[config.mk]
export PLATFORM = ihp-sg13g2
export DESIGN_NAME = dm_uart_tx
export DESIGN_NICKNAME = d
export VERILOG_FILES = /design/src/rtl/dm_uart_tx.sv
export SDC_FILE = /design/constraint.sdc
export NUM_CORES = 1
export LEC_CHECK = 0
export BUFFER_PORTS_ARGS = -buffer_cell sg13g2_buf_4
export CAP_MARGIN = 20
export CORE_MARGIN = 35
export CORE_UTILIZATION = 45
export CTS_CLUSTER_SIZE = 4
export DETAILED_ROUTE_END_ITERATION = 10
export PLACE_DENSITY = 0.73
export RECOVER_POWER = 100
export SLEW_MARGIN = 0
export SYNTH_ARGS = -nofsm -noshare
export SYNTH_HDL_FRONTEND = slang
export SYNTH_SLANG_ARGS = --single-unit
[constraint.sdc]
create_clock -name inclk -period 1.3 [get_ports inclk]
set_input_delay 0.195 -clock inclk [delete_from_list [all_inputs] [get_ports inclk]]
set_output_delay 0.195 -clock inclk [all_outputs]
set_load 0.01 [all_outputs]
[src/rtl/dm_uart_tx.sv]
// dm_uart_tx: bus-mapped UART transmitter with a small TX FIFO.
// Registers (addr[3:2]): 0 = TXDATA (write only), 1 = STATUS.
// Optional even-parity bit is enabled by defining UART_TX_PARITY_EN.
module dm_uart_tx #(
  parameter int unsigned CLK_DIV    = 16,
  parameter int unsigned FIFO_DEPTH = 8
) (
  input  logic        inclk,
  input  logic        rst,
  input  logic        CS,
  input  logic        R,
  input  logic        W,
  input  logic [31:0] addr,
  input  logic [31:0] wdata,
  output logic [31:0] rdata,
  output logic        tx
);

  localparam int unsigned PtrW   = (FIFO_DEPTH > 1) ? $clog2(FIFO_DEPTH) : 1;
  localparam logic [15:0] DivMax = 16'(CLK_DIV - 1);
  localparam logic [3:0]  DepthC = 4'(FIFO_DEPTH);

  typedef enum logic [2:0] {
    StIdle   = 3'd0,
    StStart  = 3'd1,
    StData   = 3'd2,
`ifdef UART_TX_PARITY_EN
    StParity = 3'd3,
`endif
    StStop   = 3'd4
  } state_e;

  state_e            state_q, state_d;
  logic [15:0]       cyc_q, cyc_d;
  logic [2:0]        bit_q, bit_d;
  logic [7:0]        shift_q, shift_d;
  logic              tx_q, tx_d;
  logic [7:0]        mem_q [FIFO_DEPTH];
  logic [7:0]        mem_d [FIFO_DEPTH];
  logic [PtrW-1:0]   wr_ptr_q, wr_ptr_d;
  logic [PtrW-1:0]   rd_ptr_q, rd_ptr_d;
  logic [3:0]        count_q, count_d;
  logic              ovf_q, ovf_d;
`ifdef UART_TX_PARITY_EN
  logic              par_q, par_d;
`endif

  logic        wr_txdata, wr_status, rd_status;
  logic        fifo_empty, fifo_full;
  logic        bit_end, pop, push_ok;
  logic [7:0]  head;
  logic [31:0] status;
  logic        unused_bits;

  assign wr_txdata  = CS & W & (addr[3:2] == 2'd0);
  assign wr_status  = CS & W & (addr[3:2] == 2'd1);
  assign rd_status  = CS & R & (addr[3:2] == 2'd1);
  assign fifo_empty = (count_q == 4'd0);
  assign fifo_full  = (count_q == DepthC);
  assign head       = mem_q[rd_ptr_q];
  assign bit_end    = (cyc_q == DivMax);
  // A pop frees a slot in the same cycle, so a push into a full FIFO still lands.
  assign push_ok    = wr_txdata & (~fifo_full | pop);
  assign unused_bits = ^{addr[31:4], addr[1:0], wdata[31:8]};

  // State register
  always_ff @(posedge inclk) begin
    if (rst) begin
      state_q <= StIdle;
    end else begin
      state_q <= state_d;
    end
  end

  // Datapath registers: counters, shifter, FIFO control, tx line
  always_ff @(posedge inclk) begin
    if (rst) begin
      cyc_q    <= '0;
      bit_q    <= '0;
      shift_q  <= '0;
      tx_q     <= 1'b1;
      wr_ptr_q <= '0;
      rd_ptr_q <= '0;
      count_q  <= '0;
      ovf_q    <= 1'b0;
`ifdef UART_TX_PARITY_EN
      par_q    <= 1'b0;
`endif
    end else begin
      cyc_q    <= cyc_d;
      bit_q    <= bit_d;
      shift_q  <= shift_d;
      tx_q     <= tx_d;
      wr_ptr_q <= wr_ptr_d;
      rd_ptr_q <= rd_ptr_d;
      count_q  <= count_d;
      ovf_q    <= ovf_d;
`ifdef UART_TX_PARITY_EN
      par_q    <= par_d;
`endif
    end
  end

  // FIFO storage; contents are don't-care while count is zero
  always_ff @(posedge inclk) begin
    mem_q <= mem_d;
  end

  // Next-state logic: frame sequencing, bit/cycle counters, head pop
  always_comb begin
    state_d = state_q;
    cyc_d   = cyc_q;
    bit_d   = bit_q;
    shift_d = shift_q;
    pop     = 1'b0;
`ifdef UART_TX_PARITY_EN
    par_d   = par_q;
`endif
    unique case (state_q)
      StIdle: begin
        if (!fifo_empty) begin
          state_d = StStart;
          cyc_d   = '0;
          pop     = 1'b1;
          shift_d = head;
`ifdef UART_TX_PARITY_EN
          par_d   = ^head;
`endif
        end
      end
      StStart: begin
        if (bit_end) begin
          state_d = StData;
          cyc_d   = '0;
          bit_d   = '0;
        end else begin
          cyc_d = cyc_q + 16'd1;
        end
      end
      StData: begin
        if (bit_end) begin
          cyc_d = '0;
          if (bit_q == 3'd7) begin
`ifdef UART_TX_PARITY_EN
            state_d = StParity;
`else
            state_d = StStop;
`endif
          end else begin
            bit_d   = bit_q + 3'd1;
            shift_d = {1'b0, shift_q[7:1]};
          end
        end else begin
          cyc_d = cyc_q + 16'd1;
        end
      end
`ifdef UART_TX_PARITY_EN
      StParity: begin
        if (bit_end) begin
          state_d = StStop;
          cyc_d   = '0;
        end else begin
          cyc_d = cyc_q + 16'd1;
        end
      end
`endif
      StStop: begin
        if (bit_end) begin
          cyc_d = '0;
          // Chain straight into the next start bit so queued frames have no idle gap.
          if (!fifo_empty) begin
            state_d = StStart;
            pop     = 1'b1;
            shift_d = head;
`ifdef UART_TX_PARITY_EN
            par_d   = ^head;
`endif
          end else begin
            state_d = StIdle;
          end
        end else begin
          cyc_d = cyc_q + 16'd1;
        end
      end
      default: state_d = StIdle;
    endcase
  end

  // FIFO pointers, occupancy and sticky overflow
  always_comb begin
    mem_d    = mem_q;
    wr_ptr_d = wr_ptr_q;
    rd_ptr_d = rd_ptr_q;
    count_d  = count_q;
    ovf_d    = ovf_q;
    if (push_ok) begin
      mem_d[wr_ptr_q] = wdata[7:0];
      wr_ptr_d        = wr_ptr_q + 1'b1;
    end
    if (pop) begin
      rd_ptr_d = rd_ptr_q + 1'b1;
    end
    if (push_ok && !pop) begin
      count_d = count_q + 4'd1;
    end else if (pop && !push_ok) begin
      count_d = count_q - 4'd1;
    end
    if (wr_status && wdata[3]) begin
      ovf_d = 1'b0;
    end
    // A dropped push beats a simultaneous clear.
    if (wr_txdata && fifo_full && !pop) begin
      ovf_d = 1'b1;
    end
  end

  // Outputs: registered tx level for the upcoming state, combinational STATUS read
  always_comb begin
    tx_d = 1'b1;
    unique case (state_d)
      StIdle:   tx_d = 1'b1;
      StStart:  tx_d = 1'b0;
      StData:   tx_d = shift_d[0];
`ifdef UART_TX_PARITY_EN
      StParity: tx_d = par_d;
`endif
      StStop:   tx_d = 1'b1;
      default:  tx_d = 1'b1;
    endcase
    status = {24'd0, count_q, ovf_q, fifo_empty, fifo_full, (state_q != StIdle)};
    rdata  = rd_status ? status : 32'd0;
  end

  assign tx = tx_q;

endmodule

==> metrics.cfg, run 1 <==
[outcome]
status=complete, but fails checks
violations=max-fanout violations, negative setup slack

[yosys]
synth_ff_type=dfrbpq_1
synthTopCellsByArea=dfrbpq_1, mux2_1, mux4_1
yosys.area.top_type=dfrbpq_1
synth_top_area_share=0.514
syn_avg_cell_area_sq_um=19.3
synth-seq-cells=106
synth_warnings=1
ys_seq_area_frac=0.514
syn_area_sq_um=10100
syn_inst=524
ys_types=32

[floorplan]
n_tap_cell=0
coreArea_sq_um=21500
die_area_sq_um=48300
rows=38
dieHeight_um=220
io_pins=102
start_util=0.470
die_x_um=220

[sta]
clock_skew_ns=0.00237
max_freq_mhz=669
setup_viol=86
finalCritPeriodShare=1.15
fin_ws_ns=-0.194
rsz0062_at_grt=true
hold_viol=0
drv_fanout=1
fin_crit_ns=1.49
slew_violations=0
worst_slew_pin_slew_ns=0.293
slew_headroom=0.883

[power]
p_per_area_nw_per_um2=700
ir_drop_uv=7090
p_leak_uw=0.631
total_power_uw=9000

[setup_path]
cp.required_ns=1.48
cp-end-kind=flop
crit_chain=nor4_2, buf_2, and4_1, o21ai_1, a21oi_2, buf_2, nand2_2, buf_8, mux2_1
reg2reg_depth=9
path_buf_inv=3
worstPathArrival_ns=1.67
reg2reg_from=cyc_q[14]
cpMaxStageDelayCell=dfrbpq_2
r2r_setup_slack_ns=-0.19
crit_path_frequent_cell=buf_2
slowest_delay_ns=0.19
timing.rr.end=mem_q[36]
path_class=flop to flop
crit_start=cyc_q[14]
cp-endpoint=mem_q[36]
worst-path-stages=9
crit_family=simple AND/OR/NAND/NOR gates
crit_fanout=8
crit_path_start_kind=flop

[detailed_routing]
vias=4200
drt_pass1_iterations=4
drtIter0Drc=199
viasPerCell=5.72
drt-wirelength-per-cell_um=26.2
drcViolationCount=0
ant_nets=0
wl_mm=19.2

[cts]
clock_sinks=106
cts_hold_buf=0
clk_latency_ns=0.30
cts_buffer_depth=2
clkTransAtPathRegs_ns=0.03
cts_tree=built
h-tree-depth=4
cts_inserted_buffers=17
cts_root_buf=buf_8

[global_routing]
metal4_usage=0
gr-total-overflow=0
grt_max_degree=17
metal2_usage=0.138
busiest_layer=Metal2
antenna_found_initial=0
gr-usage-metal3=0.0792
first_global_vias=4309
grt_use_total=0.0528
grt_pass1_wl_mm=29.4

[placed_design]
place_ws_ns=-0.237
place_congestion=0.556
dp_hpwl_mm=14.1
numPortBuffers=23

[cells_and_area]
layout_commonest_cell=tiehi
nets=799
multi_input_area_sq_um=4380
drive_above_1_share=0.165
num_antenna_cells=0
syn2layout_area_growth_pct=27.3
regArea_sq_um=5210
fin_util=0.598
most-common-layout-cells=tiehi, dfrbpq_1, mux2_1, buf_1, nor2_1
nFillCells=1066

[job]
drv_cap=0

[hold_path]
hp-class=input port to flop

-- cells in the mapped netlist, types with 2 or more instances --
cell,n
nor3_1,9
nand4_1,8
o21ai_1,22
a21o_1,4
dfrbpq_1,106
buf_2,8
mux2_1,70
a22oi_1,11
and3_1,6
nor2_1,37
nand3_1,12
xnor2_1,5
and4_1,5
a21oi_2,3
a21oi_1,38
mux4_1,16
buf_4,6
nor4_1,5
or4_1,2
nor2b_1,11
xor2_1,7
nand2_1,35
and2_1,15
nor4_2,3
nand3b_1,4
buf_1,56
nand2b_1,3
inv_1,13
-- metrics by stage --
stage	setup TNS (ns)	cell area, sq um	instances	hold slack [ns]
CTS	-9.01	12700	727	0.0717
floorplan	-5.61	11100	652	0.262
global route	-19.29	12900	734	0.0724
global placement	-11.82	11600	694	0.298
finish	-11.69	12900	734	0.0869
detailed placement	-14.52	11600	694	0.299
-- per-layer routing --
layer   vias to the layer above  routed length (um)
Metal5                        -                   0
Metal1                     2195                   -
Metal2                     1881               10700
Metal4                        0                 707
Metal3                      124                7830
-- state kept, by name, summed over array words and instances (netlist names) --
| name | cells |
|---|---|
| cyc_q | 16 |
| shift_q | 8 |
| mem_q | 64 |
| count_q | 4 |
| wr_ptr_q | 3 |
| state_q | 3 |
| ovf_q | 1 |
| bit_q | 3 |
| rd_ptr_q | 3 |
| tx | 1 |
-- repair_timing --
| item | in CTS | in global routing |
|---|---|---|
| pin swaps | 29 | 18 |
| resized for setup | 44 | 36 |
| setup buffers | 12 | 9 |
| setup endpoints to repair | 91 | 98 |
-- cell families (layout without fill, tap and decap cells) --
logic type,Yosys count,after routing,share of synthesized area
buffers and inverters,84,166,0.0654
AOI/OAI and AO/OA,78,78,0.0750
xor gates and xnor gates,12,12,0.0172
DFF,106,106,0.514
muxes,86,86,0.186
other,2,130,0.00144
and+or+nand+nor,156,156,0.141
-- where the power goes --
| part | switching [uW] | internal [uW] |
|---|---|---|
| registers | 110 | 4680 |
| logic | 709 | 695 |
| clock network | 945 | 1860 |
-- layout make-up --
class	count	area share
repair buffers	130	0.115
flip-flops and latches	106	0.405
clock buffers	17	0.0583
tie cells	130	0.0734
multi-input cells	332	0.340
inverters	13	0.00550
clock inverters	6	0.00254
-- worst min path at each step --
stage	from	to	slack [ns]	depth (start not counted)
2_1_floorplan	rst	state_q[1]	0.26	1
3_3_place_gp	ovf_q	ovf_q	0.30	2
6_report	rst	state_q[0]	0.09	2
4_1_cts	rst	state_q[0]	0.07	2
3_5_place_dp	ovf_q	ovf_q	0.30	2
5_1_grt	rst	state_q[0]	0.07	2
No activity file was read; power rests on OpenSTA's default activity.
==> run 2, diff against run 1 <==
Settings changed: CELL_PAD_IN_SITES_DETAIL_PLACEMENT set to 1, CELL_PAD_IN_SITES_GLOBAL_PLACEMENT set to 1, CORE_UTILIZATION 45 to 42, PLACE_DENSITY 0.73 to 0.81.
==> run 2 against run 1 <==
Net effect:
- wire length is 16% higher
- via count is 3.8% higher
- highest routed layer is now Metal5
- utilization is 3.9 points lower
- the flow still finishes with violations (max-fanout violations, negative setup slack)
==> metrics.cfg, run 2 (synthesis gave the netlist of run 1 again) <==
[sta]
fin_ws_ns=-0.232  ; -0.0388 ns
worst_slew_pin_slew_ns=0.311  ; +0.0177 ns
setup_viol=90  ; +4.7%
max_freq_mhz=653  ; -2.5%
rsz0062_at_grt=true
slew_violations=0  ; unchanged
clock_skew_ns=0.00851  ; +0.00615 ns
slew_headroom=0.876  ; -0.00706
drv_fanout=1  ; unchanged
hold_viol=0  ; unchanged
fin_crit_ns=1.53  ; +0.0388 ns
finalCritPeriodShare=1.18  ; +0.0299

[detailed_routing]
wl_mm=22.3  ; +16%
drtIter0Drc=280  ; +41%
drt-wirelength-per-cell_um=29.6  ; +13%
vias=4358  ; +3.8%
viasPerCell=5.78  ; +1.0%
drt_pass1_iterations=6  ; +2
ant_nets=0  ; unchanged
drcViolationCount=0  ; unchanged

[cts]
clock_sinks=106  ; unchanged
cts_tree=built
cts_root_buf=buf_8
h-tree-depth=4  ; unchanged
cts_buffer_depth=2  ; unchanged
cts_hold_buf=0  ; unchanged
cts_inserted_buffers=17  ; unchanged
clkTransAtPathRegs_ns=0.03  ; about the same
clk_latency_ns=0.30  ; about the same

[placed_design]
dp.cells=691  ; -0.43%
numPortBuffers=23  ; unchanged
dp_hpwl_mm=15.4  ; +9.4%
place_ws_ns=-0.215  ; +0.0215 ns
place_congestion=0.549  ; -1.3%

[setup_path]
timing.rr.end=mem_q[28]
path_class=flop to flop
cp-endpoint=mem_q[28]
crit_fanout=8  ; unchanged
reg2reg_depth=9  ; unchanged
r2r_setup_slack_ns=-0.23  ; -0.04 ns
reg2reg_from=cyc_q[9]
cp-end-kind=flop
crit_path_start_kind=flop
worstPathArrival_ns=1.71  ; +0.04 ns
crit_start=cyc_q[9]
cp.required_ns=1.48  ; about the same

[cells_and_area]
nets=819  ; +2.5%
final_cells=754  ; +2.7%
drive_above_1_share=0.188  ; +0.0235
top_regs=mem_q x64, cyc_q x16, shift_q x8
regMostFlops=mem_q
layout_commonest_cell=tiehi
num_antenna_cells=0  ; unchanged
nFillCells=1480  ; +39%
largest_reg_flops=64  ; unchanged
most-common-layout-cells=tiehi, dfrbpq_1, buf_1, mux2_1, nor2_1
syn2layout_area_growth_pct=29.7

[floorplan]
die_area_sq_um=50700  ; +4.8%
dieHeight_um=225  ; +2.4%
n_tap_cell=0  ; unchanged
coreArea_sq_um=23400  ; +9.0%
die_x_um=225  ; +2.4%
io_pins=102  ; unchanged
rows=40  ; +5.3%
start_util=0.431  ; -0.0387

[power]
ir_drop_uv=10900  ; +54%
p_per_area_nw_per_um2=698  ; -0.25%
p_leak_uw=0.656  ; +4.0%
total_power_uw=9150  ; +1.7%

[outcome]
status=complete, but fails checks
violations=max-fanout violations, negative setup slack

[global_routing]
first_global_vias=4590  ; +6.5%
grt_use_total=0.0555  ; +0.00267
grt_max_degree=17  ; unchanged
antenna_found_initial=0  ; unchanged
grt_pass1_wl_mm=32.8  ; +11%
gr-total-overflow=0  ; unchanged

[hold_path]
hp-class=input port to flop

[job]
drv_cap=0  ; unchanged

==> run 2: changes by cell type in the layout (fill, tap and decap cells not counted), moves of 2 or more <==
| cell | previous run | this run |
|---|---|---|
| a21oi_1 | 31 | 28 |
| a21oi_2 | 10 | 13 |
| and2_1 | 13 | 11 |
| and2_2 | 2 | 4 |
| buf_1 | 67 | 79 |
| buf_2 | 21 | 25 |
| buf_4 | 23 | 25 |
| buf_8 | 19 | 21 |
| nand2_1 | 27 | 22 |
| nand2_2 | 8 | 13 |
==> run 2: stage by stage <==
step	TNS [ns]	hold slack, ns	utilization	cell area, sq um
3_3_place_gp	-7.84	0.296	0.493	11600
6_report	-14.20	0.116	0.559	13100
3_5_place_dp	-13.73	0.307	0.493	11600
4_1_cts	-12.09	0.0887	0.545	12800
5_1_grt	-23.04	0.0962	0.559	13100
2_1_floorplan	-5.61	0.262	-	11100
==> run 2: timing repair <==
item | CTS | global route
setup buffers | 14 | 29
gates resized for setup | 58 | 30
pin swaps | 23 | 28
endpoints found under the setup margin | 94 | 105
==> run 2: worst min-delay path by stage <==
| stage | start | end | slack (ns) | cells past startpoint |
|---|---|---|---|---|
| after floorplan | rst | state_q[1] | 0.26 | 1 |
| after global placement | ovf_q | ovf_q | 0.30 | 2 |
| after detailed placement | ovf_q | ovf_q | 0.31 | 2 |
| after CTS | wdata[7] | mem_q[39] | 0.09 | 2 |
| after global routing | wdata[7] | mem_q[23] | 0.1 | 2 |
| final | wdata[7] | mem_q[39] | 0.12 | 2 |
==> run 2: routing by layer <==
metal | wire (um) | GRT usage
Metal2 | 13400 | 0.150
Metal3 | 8350 | 0.0783
Metal4 | 575 | 0.000671
Metal5 | 7 | 0
==> run 2: layout make-up <==
class	count	area, sq um	share of cell area
repair buffers	150	1680	0.128
inverters	13	72.6	0.00554
flip-flops and latches	106	5210	0.397
clock inverters	6	32.7	0.00249
multi-input cells	332	4420	0.337
clock buffers	17	749	0.0572
tie cells	130	943	0.0720
==> run 2: worst max-delay path: stages (launching register included) <==
cell,delay (ns)
dfrbpq_2,0.19
nor4_2,0.13
buf_2,0.13
and4_1,0.18
o21ai_1,0.17
a21oi_2,0.16
buf_1,0.12
nand2_2,0.07
buf_8,0.12
mux2_1,0.14
==> run 2: power breakdown <==
group | total [uW] | switching [uW] | internal [uW]
Combinational | 1550 | 800 | 751
Sequential | 4790 | 110 | 4680
Clock | 2810 | 950 | 1860
Total | 9150 | 1860 | 7290
==> run 3, diff against run 2 <==
Settings changed: CORE_UTILIZATION 42 to 45, PLACE_DENSITY 0.81 to 0.83.
Clock period 1.3 ns to 1.41 ns, I/O delays scaled along.
==> run 3 against run 2 <==
Net effect:
- final area fell by 2.6%
- combinational power fell by 20%
- clock skew barely moved
- first-iteration DRC count fell by 29%
- power fell by 9.9%
- the run still ends with max-fanout violations, negative setup slack unresolved
- wire length fell by 6.5%
- sequential cell count did not move
- critical path type unchanged
- global-route usage rose by 0.094 points
- highest routed layer unchanged
- sequential power fell by 7.7%
- critical path depth fell by 1
- die area fell by 4.6%
==> metrics.cfg, run 3 (synthesis gave the netlist of run 1 again) <==
[outcome]
status=complete, but fails checks
violations=max-fanout violations, negative setup slack

[detailed_routing]
metal2_length_mm=12.0  ; -9.9%
drt_pass1_iterations=4  ; -2
ant_nets=0  ; unchanged
highest_layer=Metal5
wl_mm=20.8  ; -6.5%
viasPerCell=5.85  ; +1.3%
drcViolationCount=0  ; unchanged
metal3WireLength_mm=8.09  ; -3.2%
drt-wirelength-per-cell_um=28.5  ; -3.4%
wl_metal4_um=668  ; +16%
drtIter0Drc=198  ; -29%
vias=4273  ; -2.0%

[sta]
fin_hold_ws_ns=0.0801  ; -0.0359 ns
max_freq_mhz=677  ; +3.7%
setup_viol=68  ; -24%
hold_viol=0  ; unchanged
fin_crit_ns=1.48  ; -0.0548 ns
fin_ws_ns=-0.0677  ; +0.165 ns
slew_violations=0  ; unchanged
clock_skew_ns=0.00864  ; +0.000129 ns
drv_fanout=1  ; unchanged
worst_slew_pin_slew_ns=0.311  ; +0.0000987 ns
finalCritPeriodShare=1.05  ; -0.131
rsz0062_at_grt=true
slew_headroom=0.876  ; about the same

[power]
p_per_area_nw_per_um2=646  ; -7.4%
total_power_uw=8240  ; -9.9%
p_leak_uw=0.553  ; -16%
ir_drop_uv=27100  ; +150%

[cts]
cts_tree=built
cts_hold_buf=0  ; unchanged
cts_root_buf=buf_8
clkTransAtPathRegs_ns=0.03  ; about the same
h-tree-depth=4  ; unchanged
cts_inserted_buffers=17  ; unchanged
clock_sinks=106  ; unchanged
clk_latency_ns=0.30  ; about the same
cts_buffer_depth=2  ; unchanged

[cells_and_area]
syn2layout_area_growth_pct=26.3
nets=795  ; -2.9%
num_antenna_cells=0  ; unchanged
regMostFlops=mem_q
layout_commonest_cell=tiehi
largest_reg_flops=64  ; unchanged
drive_above_1_share=0.136  ; -0.0527
final_cell_area_sq_um=12800  ; -2.6%
fin_util=0.593  ; +0.0341
top_regs=mem_q x64, cyc_q x16, shift_q x8
nFillCells=1347  ; -9.0%
most-common-layout-cells=tiehi, dfrbpq_1, buf_1, mux2_1, a21oi_1

[global_routing]
grt_pass1_wl_mm=31.6  ; -3.7%
grt_use_total=0.0564  ; +0.000936
antenna_found_initial=0  ; unchanged
first_global_vias=4577  ; -0.28%
gr-total-overflow=0  ; unchanged
grt_max_degree=17  ; unchanged

[setup_path]
path_class=flop to flop
worstPathArrival_ns=1.66  ; -0.05 ns
cp-end-kind=flop
crit_path_start_kind=flop
cp.required_ns=1.59  ; +0.11 ns
crit_fanout=8  ; unchanged

[floorplan]
die_x_um=220  ; -2.3%
io_pins=102  ; unchanged
die_area_sq_um=48300  ; -4.6%
n_tap_cell=0  ; unchanged
start_util=0.470  ; +0.0387
coreArea_sq_um=21500  ; -8.2%
rows=38  ; -5.0%
dieHeight_um=220  ; -2.3%

[placed_design]
place_congestion=0.528  ; -3.8%
place_ws_ns=-0.133  ; +0.0824 ns
place_area_sq_um=11500  ; -0.42%
numPortBuffers=23  ; unchanged
dp_hpwl_mm=15.2  ; -1.6%

[hold_path]
hp-class=input port to flop

[job]
drv_cap=0  ; unchanged

-- run 3: cell count changes in the layout (fill, tap and decap cells not counted), moves of 3 or more --
cell,delta
a21oi_1,+8
a21oi_2,-8
buf_1,-3
buf_2,-15
buf_8,-6
dfrbpq_1,+5
dfrbpq_2,-5
nand2_1,+4
nand2_2,-4
-- run 3: timing repair --
action | CTS | global route
endpoints found under the setup margin | 87 | 88
setup buffers | 7 | 14
resized for setup | 12 | 40
pin swaps | 9 | 35
-- run 3: per-stage QoR --
step / setup TNS, ns / instances
after global placement: -1.34 / 689
after CTS: -2.41 / 719
final: -2.31 / 730
after floorplan: -0.0754 / 652
after detailed placement: -5.80 / 689
after global routing: -11.51 / 730
-- run 3: worst paths after layout --
check        slack, ns       from  cells past startpoint         end
max              -0.07  cyc_q[15]                      8   mem_q[22]
min               0.08        rst                      2  state_q[2]
max reg2reg      -0.07  cyc_q[15]                      8   mem_q[22]
min reg2reg       0.32  mem_q[10]                      1   mem_q[10]
-- run 3: worst max-delay path: stages (launching register included) --
cell and delay [ns]:
dfrbpq_2 0.19, nor4_2 0.19, and4_1 0.24, o21ai_1 0.15, a21oi_2 0.15, buf_1 0.12, nand2_2 0.07, buf_8 0.11
mux2_1 0.14
-- run 3: power breakdown --
group	internal, uW	switching (uW)
clock	1710	876
combinational	576	666
sequential	4310	103
-- run 3: per-layer routing --
layer / vias to the layer above / track usage
Metal5: - / 0
Metal4: 4 / 0.00125
Metal3: 85 / 0.0801
Metal2: 1995 / 0.152
Metal1: 2189 / -
-- run 3: final cells by class --
type | count | area [sq um] | area share
Inverter | 13 | 70.8 | 0.00555
Sequential cell | 106 | 5200 | 0.407
Clock inverter | 6 | 32.7 | 0.00256
Clock buffer | 17 | 749 | 0.0587
Tie cell | 130 | 943 | 0.0739
Multi-Input combinational cell | 332 | 4350 | 0.341
Timing Repair Buffer | 126 | 1410 | 0.111
